**src/rtl/serial_adder.sv**
```systemverilog
// Bit-serial adder: one full_adder cell plus a registered carry, LSB first.
// Result and carry-out are held until the next done pulse.

module full_adder (
    input  logic a,
    input  logic b,
    input  logic c_in,
    output logic sum,
    output logic c_out
);
    assign sum   = a ^ b ^ c_in;
    assign c_out = (a & b) | (c_in & (a ^ b));
endmodule

module serial_adder #(
    parameter int WIDTH = 8
) (
    input  logic             clk,
    input  logic             rst_n,
    input  logic             start,
    input  logic [WIDTH-1:0] a,
    input  logic [WIDTH-1:0] b,
    input  logic             c_in,
    output logic             ready,
    output logic             busy,
    output logic             done,
    output logic [WIDTH-1:0] sum,
    output logic             c_out
);
    localparam int CW = $clog2(WIDTH + 1);
    localparam logic [CW-1:0] LAST = CW'(WIDTH - 1);

    localparam logic [1:0] IDLE = 2'd0;
    localparam logic [1:0] RUN  = 2'd1;
    localparam logic [1:0] DONE = 2'd2;

    logic [1:0]       state;
    logic [WIDTH-1:0] a_sh;
    logic [WIDTH-1:0] b_sh;
    logic [WIDTH-1:0] s_sh;
    logic [WIDTH-1:0] s_next;
    logic             carry;
    logic [CW-1:0]    cnt;
    logic             fa_sum;
    logic             fa_cout;
    logic             accept;

    full_adder u_fa (
        .a     (a_sh[0]),
        .b     (b_sh[0]),
        .c_in  (carry),
        .sum   (fa_sum),
        .c_out (fa_cout)
    );

    assign busy   = (state == RUN);
    assign ready  = ~busy;
    assign done   = (state == DONE);
    assign accept = start & ready;

    // New bit enters at the MSB; the shift form also covers WIDTH=1 cleanly.
    assign s_next = WIDTH'({fa_sum, s_sh} >> 1);

    always_ff @(posedge clk or negedge rst_n) begin
        if (!rst_n) begin
            state <= IDLE;
            a_sh  <= '0;
            b_sh  <= '0;
            s_sh  <= '0;
            carry <= 1'b0;
            cnt   <= '0;
            sum   <= '0;
            c_out <= 1'b0;
        end else if (accept) begin
            a_sh  <= a;
            b_sh  <= b;
            carry <= c_in;
            cnt   <= '0;
            s_sh  <= '0;
            state <= RUN;
        end else begin
            case (state)
                RUN: begin
                    a_sh  <= a_sh >> 1;
                    b_sh  <= b_sh >> 1;
                    s_sh  <= s_next;
                    carry <= fa_cout;
                    cnt   <= cnt + 1'b1;
                    if (cnt == LAST) begin
                        sum   <= s_next;
                        c_out <= fa_cout;
                        state <= DONE;
                    end
                end
                default: state <= IDLE;
            endcase
        end
    end
endmodule

```
**config.mk**
```make
export PLATFORM = ihp-sg13g2
export DESIGN_NAME = serial_adder
export DESIGN_NICKNAME = d
export VERILOG_FILES = /design/src/rtl/serial_adder.sv
export SDC_FILE = /design/constraint.sdc
export NUM_CORES = 1
export LEC_CHECK = 0
export ABC_AREA = 0
export BUFFER_PORTS_ARGS = -buffer_cell sg13g2_buf_2
export CORE_MARGIN = 17
export CORE_UTILIZATION = 55
export CTS_CLUSTER_SIZE = 4
export DETAILED_ROUTE_END_ITERATION = 8
export PLACE_DENSITY = 0.8
export SYNTH_ARGS = -nofsm -noshare
export SYNTH_HDL_FRONTEND = slang
export SYNTH_SLANG_ARGS = --single-unit
export TNS_END_PERCENT = 5
```
**constraint.sdc**
```tcl
create_clock -name clk -period 1.6 [get_ports clk]
set_input_delay 0.32 -clock clk [delete_from_list [all_inputs] [get_ports clk]]
set_output_delay 0.32 -clock clk [all_outputs]
set_load 0.03 [all_outputs]
```
## Yosys cells after proc, flatten, opt, wreduce, memory -nomap -nowiden

Index checks and enable logic that the tools add are counted.

- Add/subtract/negate cells: 1
- Multipliers: 0
- Div/mod/pow operators: 0
- $lt $le $gt $ge: 0
- Equal/unequal tests: 4
- Shift-type cells: 0
- Mux-type cells: 13
- Bitwise logic cells: 8
- Reductions and logical operators: 2

Operator list:

| cell | count |
|---|---|
| 8-bit two-way mux | 6 |
| 4-bit two-way mux | 2 |
| 2-bit two-way mux | 3 |
| 4-bit by 1-bit adder with 4-bit output, second input constant | 1 |
| 4-bit by 3-bit == test with 1-bit output, second input constant | 1 |
| 1-bit bitwise AND | 3 |
| 3-bit by 1-bit != test with 1-bit output, second input constant | 1 |
| 3-bit AND reduction | 1 |
| 2-bit by 1-bit == test with 1-bit output, second input constant | 1 |
| 2-bit == test, second input constant | 1 |
| 1-bit two-way mux | 2 |
| 1-bit NOT | 2 |
| 2-bit nonzero test | 1 |
| 1-bit XOR | 2 |
| 1-bit bitwise OR | 1 |

- Bits in registers: 40
- Latch bits: 0
- Memory bits (writable): 0
- ROM bits: 0
- Input bits: 20
- Output and inout bits: 12
- Memories kept: 0

## Logic depth before layout (Yosys ltp)

Gate-level depths: netlist of the first run.

- Depth in word-level cells: 5
- Depth in mapped cells: 6
- Mapped depth without buffers: 4

## By module

A second synthesis of the first run with hierarchy kept.

- Cell total of the unflattened synthesis: 171
- Area total of the unflattened synthesis: 3169.8 um2

By module, submodules not included:

| module | times used | cells an instance | area an instance (um2) | seq. area each (um2) |
|---|---|---|---|---|
| serial_adder | 1 | 166 | 3117.1 | 1910.6 |
| full_adder | 1 | 5 | 52.6 | 0.0 |

## Worst setup path before layout of the first run

OpenSTA, ideal clock, no wires.

- Path kind: reg2out
- Start point: register state[1]
- End point: output port busy
- Data arrival time: 594 ps
- Setup slack: 686 ps
- Cell stages (with the launch flop): 5
- Path buffers: 2
- Cell sequence: dfrbpq_1 -> nand2b_2 -> buf_8 -> inv_2 -> buf_2

- Word-level cells in the longest chain between the ends: 1

Ends and longest elaborated chain:

| what | RTL line | source |
|---|---|---|
| from (decl) | 37 | `logic [1:0] state;` |
| from (signal assigned) | 66 | `state <= IDLE;` |
| from (signal assigned) | 80 | `state <= RUN;` |
| from (signal assigned) | 92 | `state <= DONE;` |
| 2-bit by 1-bit == test with 1-bit output | 56 | `assign busy = (state == RUN);` |
| to (decl) | 25 | `output logic busy,` |

Every way passes these cells.

## Worst setup path in the final report of the first run

- Start point: register state[1]
- End point: output port ready

- Word-level cells in the longest chain between the ends: 2

Ends and longest elaborated chain:

| what | RTL line | source |
|---|---|---|
| 2-bit by 1-bit == test with 1-bit output | 56 |  |
| 1-bit NOT | 57 | `assign ready = ~busy;` |
| to (decl) | 24 | `output logic ready,` |

Every way passes these cells.

==> results.cfg, run 1 <==
[setup_path]
arrival_ns = 0.87
critPathMaxFanout = 8
cpMaxStageDelayCell = buf_1
path_cells = nand2b_2 > buf_1 > buf_2
critical_path_required_ns = 1.28
start_kind = register
crit_type = reg2out
critPathMaxStageDelay_ns = 0.19
cp_top_family = buffers and inverters
endpoint_kind = output port
critPathBufInv = 2

[clocking]
clk_latency_ns = 0.21
post_cts_resized = 0
cts_htree_levels = 3
cts_tree = done
clk_path_buf_depth = 2
ctsHoldBuffers = 0
clk_pin_slew_worst_paths_ns = 0.04
ctsRootBufferMaster = buf_4
cts_made_buffers = 9
clock_sinks = 39
postCtsSetupBuffers = 0

[route]
drt-metal2-wl_um = 2806
metal4_length_um = 120
vias = 1296
wl_per_cell_um = 23.25
drt_iter0_drc = 88
dr_wl_metal3_um = 2211
firstDrtPassIters = 4
ant_nets = 0
dr.max_layer_used = Metal4
wl_um = 5138
drc_errors = 0
viasPerCell = 5.864

[cells_and_area]
layout.cells.non_filler = 221
utilization_pct = 67.52
final_nets = 242
area_growth_pct = 14.82
layout-drive-gt1-share_pct = 19.46
final_area_sq_um = 3654
num_antenna_cells = 0

[synthesis]
yosysSeqAreaShare_pct = 60.03
syn_inst = 167
synth_xor_area_share_pct = 1.824
yosys_register_bits = 39
syn_avg_cell_area_sq_um = 19.06
ys_types = 18
synth_area_sq_um = 3182
syn-num-nets = 187
synth_warnings = 1
synth.area.mux_share_pct = 7.982
synth_comb_area_leader = simple AND/OR/NAND/NOR gates
synth_compound_area_share_pct = 11.40
yosys.area_share.simple_pct = 14.65

[die]
rows = 19
design.core.area_sq_um = 5412
die_h_um = 110.1
io_pins = 32
initial_core_util_pct = 58.80
die-width_um = 110.1
dieArea_sq_um = 12110
taps = 0

[power]
p_comb_share_pct = 27.5
power_frac_seq_pct = 60.3
p_int_mw = 2.477
clkPwrFrac_pct = 12.2
switchingPower_mw = 0.8946
finalPower_mw = 3.372
p_sw_share_pct = 26.53
irDropWorstVdd_uv = 9873
p_per_area_nw_per_um2 = 922.7
p_leak_nw = 128.4

[placement]
port_buffers = 31
dp_cells = 211
gp_congestion = 0.4870
dpl-instance-area_sq_um = 3518
dp_hpwl_um = 3999
dp_worst_setup_slack_ns = 0.5182

[flow_run]
max_cap_viol_count = 0

[timing]
worst_pin_slew_ns = 0.2357
finalSetupTns_ns = 0
fin_crit_ns = 1.190
grt_setup_unrepaired = no
fin_ws_ns = 0.4099
maxSlewViolCount = 0
hold_viol_final = 0
setup_viol = 0
period_share_pct = 74.38
slew_headroom_pct = 90.60
fmax_mhz = 840.3
drv_fanout = 0
hold_ws_ns = 0.2825
skew_ns = 0.003806

[grt]
track_usage_pct = 6.387
grt_pass1_vias = 1354
grt_pass1_wl_um = 8488
grt_max_degree = 9
antenna_found_initial = 0
gr-total-overflow = 0

[status]
outcome = finished, final reports clean

[worst_hold_path]
hold_path.class = in2reg
cells in the mapped netlist:
| cell type | count | area share [%] |
|---|---|---|
| o21ai_1 | 23 | 6.6 |
| nand2b_2 | 1 | 0.46 |
| buf_2 | 4 | 1.1 |
| nor2_1 | 4 | 0.91 |
| and2_1 | 14 | 4.0 |
| buf_8 | 2 | 1.5 |
| inv_2 | 1 | 0.23 |
| buf_1 | 4 | 0.91 |
| xnor2_1 | 2 | 0.91 |
| a21oi_1 | 17 | 4.8 |
| nand3_1 | 4 | 1.1 |
| nor3_2 | 1 | 0.51 |
| mux2_1 | 14 | 8.0 |
| inv_1 | 2 | 0.34 |
| nor2b_1 | 2 | 0.57 |
| nand2_1 | 31 | 7.1 |
| dfrbpq_1 | 39 | 60 |
| xor2_1 | 2 | 0.91 |
cells in the final DEF, fill, tap and decap left out, types with 3 or more instances in the layout:
| cell | instances |
|---|---|
| a21oi_1 | 17 |
| and2_1 | 14 |
| buf_1 | 23 |
| buf_2 | 31 |
| buf_4 | 9 |
| dfrbpq_1 | 39 |
| inv_1 | 3 |
| mux2_1 | 14 |
| nand2_1 | 31 |
| nand3_1 | 4 |
| nor2_1 | 4 |
| o21ai_1 | 23 |
worst paths after layout:
path / start / to / slack [ns] / depth (start not counted)
max in group asynchronous: rst_n / a_sh[1] / 0.79 / 3
min in group asynchronous: rst_n / cnt[1] / 0.35 / 1
setup reg to reg: cnt[0] / sum[3] / 0.50 / 4
hold / removal: b[7] / b_sh[7] / 0.28 / 3
hold reg to reg: b_sh[2] / b_sh[1] / 0.29 / 2
setup / recovery: state[1] / ready / 0.41 / 3
flip-flops by register name (all words and copies together) (netlist names):
| name | cells |
|---|---|
| s_sh | 7 |
| cnt | 4 |
| a_sh | 8 |
| carry | 1 |
| b_sh | 8 |
| sum | 8 |
| c_out | 1 |
| state | 2 |
power groups by stage:
stage / Sequential [mW] / Combinational, mW / Clock [mW]
5_1_grt: 2.07 / 1.03 / 0.460
4_1_cts: 2.04 / 0.938 / 0.425
3_5_place_dp: 2.05 / 0.933 / 0
2_1_floorplan: 2.09 / 0.619 / 0
3_3_place_gp: 2.04 / 0.893 / 0
6_report: 2.03 / 0.927 / 0.412
per-layer routing:
metal / GRT usage, % / vias up
Metal3: 9.201 / 20
Metal2: 17.42 / 574
Metal5: 0 / -
Metal1: - / 702
Metal4: 0 / 0
cell type report:
cell class,count,area (sq um)
clock buffer,9,130.6
clock inverter,1,5.443
fill,276,1758
inverter,3,18.14
multi-input combinational,115,1141
sequential,39,1911
timing repair buffer,54,448.2
worst min-delay path, delay by kind of cell:
family                 cells  cell delay [ns]
AOI/OAI and AO/OA          1             0.05
and+or+nand+nor            1             0.03
buffers and inverters      1             0.06
kinds of logic (layout without fill, tap and decap cells):
kind of cell	after synthesis	after routing
AO/OA/AOI/OAI	40	40
XOR/XNOR	4	4
buffers and inverters	13	67
flip-flops	39	39
multiplexers	14	14
AND/OR/NAND/NOR	57	57
Power figures use the tool's default switching activity.
==> inputs of run 2 (changes only) <==
==> constraint.sdc (replaced) <==
create_clock -name clk -period 1.1 [get_ports clk]
set_input_delay 0.22 -clock clk [delete_from_list [all_inputs] [get_ports clk]]
set_output_delay 0.22 -clock clk [all_outputs]
set_load 0.03 [all_outputs]
==> results.cfg, run 2 (same netlist as run 1, synthesis figures left out) <==
[cells_and_area]
area_growth_pct = 16.88
utilization_pct = 68.72
mostFrequentLayoutCell = dfrbpq_1
final_area_sq_um = 3720
final_nets = 243
mostFrequentLayoutCells = 39 x dfrbpq_1, 34 x buf_2, 31 x nand2_1
num_antenna_cells = 0
layout-drive-gt1-share_pct = 22.07
top_regs = a_sh (8), b_sh (8), sum (8)

[power]
p_leak_nw = 129.7
irDropWorstVdd_uv = 13830
finalPower_mw = 4.984
p_per_area_nw_per_um2 = 1340

[die]
die_h_um = 110.1
rows = 19
taps = 0
design.core.area_sq_um = 5412
die-width_um = 110.1
dieArea_sq_um = 12110
initial_core_util_pct = 58.80
io_pins = 32

[setup_path]
cpMaxStageDelayCell = dfrbpq_1
endpoint_kind = output port
crit_top_cell = buf_8
cp_top_family = buffers and inverters
critPathBufInv = 3
critPathMaxStageDelay_ns = 0.18
regToRegSetupSlack_ns = 0.13
path_cells = nand2b_2 > inv_4 > buf_8 > buf_8
critical_path_required_ns = 0.88
critPathMaxFanout = 8
crit_type = reg2out
start_kind = register
arrival_ns = 0.79

[timing]
drv_fanout = 0
period_share_pct = 92.09
hold_viol_final = 0
hold_ws_ns = 0.1719
worst_pin_slew_ns = 0.2274
slew_headroom_pct = 90.93
skew_ns = 0.003990
setup_viol = 0
fin_crit_ns = 1.013
fmax_mhz = 987.2
maxSlewViolCount = 0
grt_setup_unrepaired = no

[placement]
dp_hpwl_um = 4024
dpl-instance-area_sq_um = 3563
port_buffers = 31
gp_congestion = 0.4876

[route]
wl_um = 5120
firstDrtPassIters = 4
drc_errors = 0
ant_nets = 0
vias = 1319
viasPerCell = 5.941
drt_iter0_drc = 75
wl_per_cell_um = 23.06

[grt]
gr-max-usage-layer = Metal2
track_usage_pct = 6.421
metal2_usage_pct = 17.85
antenna_found_initial = 0
gr-total-overflow = 0
grt_pass1_wl_um = 8474
grt_use_metal3_pct = 8.935
grt_max_degree = 9
metal4_usage_pct = 0.07918
grt_pass1_vias = 1346

[clocking]
clk_path_buf_depth = 2
clk_pin_slew_worst_paths_ns = 0.04
clock_sinks = 39
cts_htree_levels = 3
ctsRootBufferMaster = buf_4
clk_latency_ns = 0.22
cts_tree = done
ctsHoldBuffers = 0
cts_made_buffers = 9

[status]
outcome = finished, final reports clean

[flow_run]
max_cap_viol_count = 0

[worst_hold_path]
hold_path.class = in2reg
run 2: changes by cell type in the layout (fill, tap and decap cells not counted), sizes merged:
cell / delta
buf: +1
run 2: worst paths after layout:
path / start / endpoint / depth (start not counted)
setup / recovery: state[1] / busy / 4
hold / removal: a[7] / a_sh[7] / 3
setup reg to reg: cnt[0] / sum[4] / 4
hold reg to reg: a_sh[1] / a_sh[0] / 2
max in group asynchronous: rst_n / b_sh[1] / 3
min in group asynchronous: rst_n / a_sh[6] / 1
run 2: layout make-up:
cell class	count	area, sq um
inverters	3	21.77
repair buffers	55	509.8
clock buffers	9	130.6
multi-input cells	115	1141
fillers	245	1693
clock inverters	1	5.443
flip-flops and latches	39	1911
run 2: through the flow:
stage | setup TNS, ns | cells | worst slack [ns]
CTS | 0 | 222 | 0.03422
global placement | 0 | 210 | 0.1829
detailed placement | -1.241 | 212 | -0.1731
global route | 0 | 222 | 0.01754
finish | 0 | 222 | 0.08700
floorplan | 0 | 167 | 0.2197
run 2: metal layers:
metal | wire length (um) | part of all wire [%]
Metal4 | 81 | 1.6
Metal5 | 0 | 0
Metal2 | 2871 | 56
Metal3 | 2167 | 42
run 2: repair_timing:
| action | CTS | global route |
|---|---|---|
| gates cloned | 0 | 0 |
| gates resized for setup | 1 | 3 |
| setup buffers | 0 | 0 |
| endpoints found under the setup margin | 1 | 7 |
run 2: tightest hold or removal path, delay by kind of cell:
kind                   cells  cell delay, ns
and+or+nand+nor            1            0.04
AOI/OAI and AO/OA          1            0.05
buffers and inverters      1            0.06
run 2: report_power, final:
group / internal (mW) / total, mW / switching, mW
Sequential: 2.73 / 2.96 / 0.231
Clock: 0.302 / 0.597 / 0.295
Combinational: 0.649 / 1.43 / 0.776
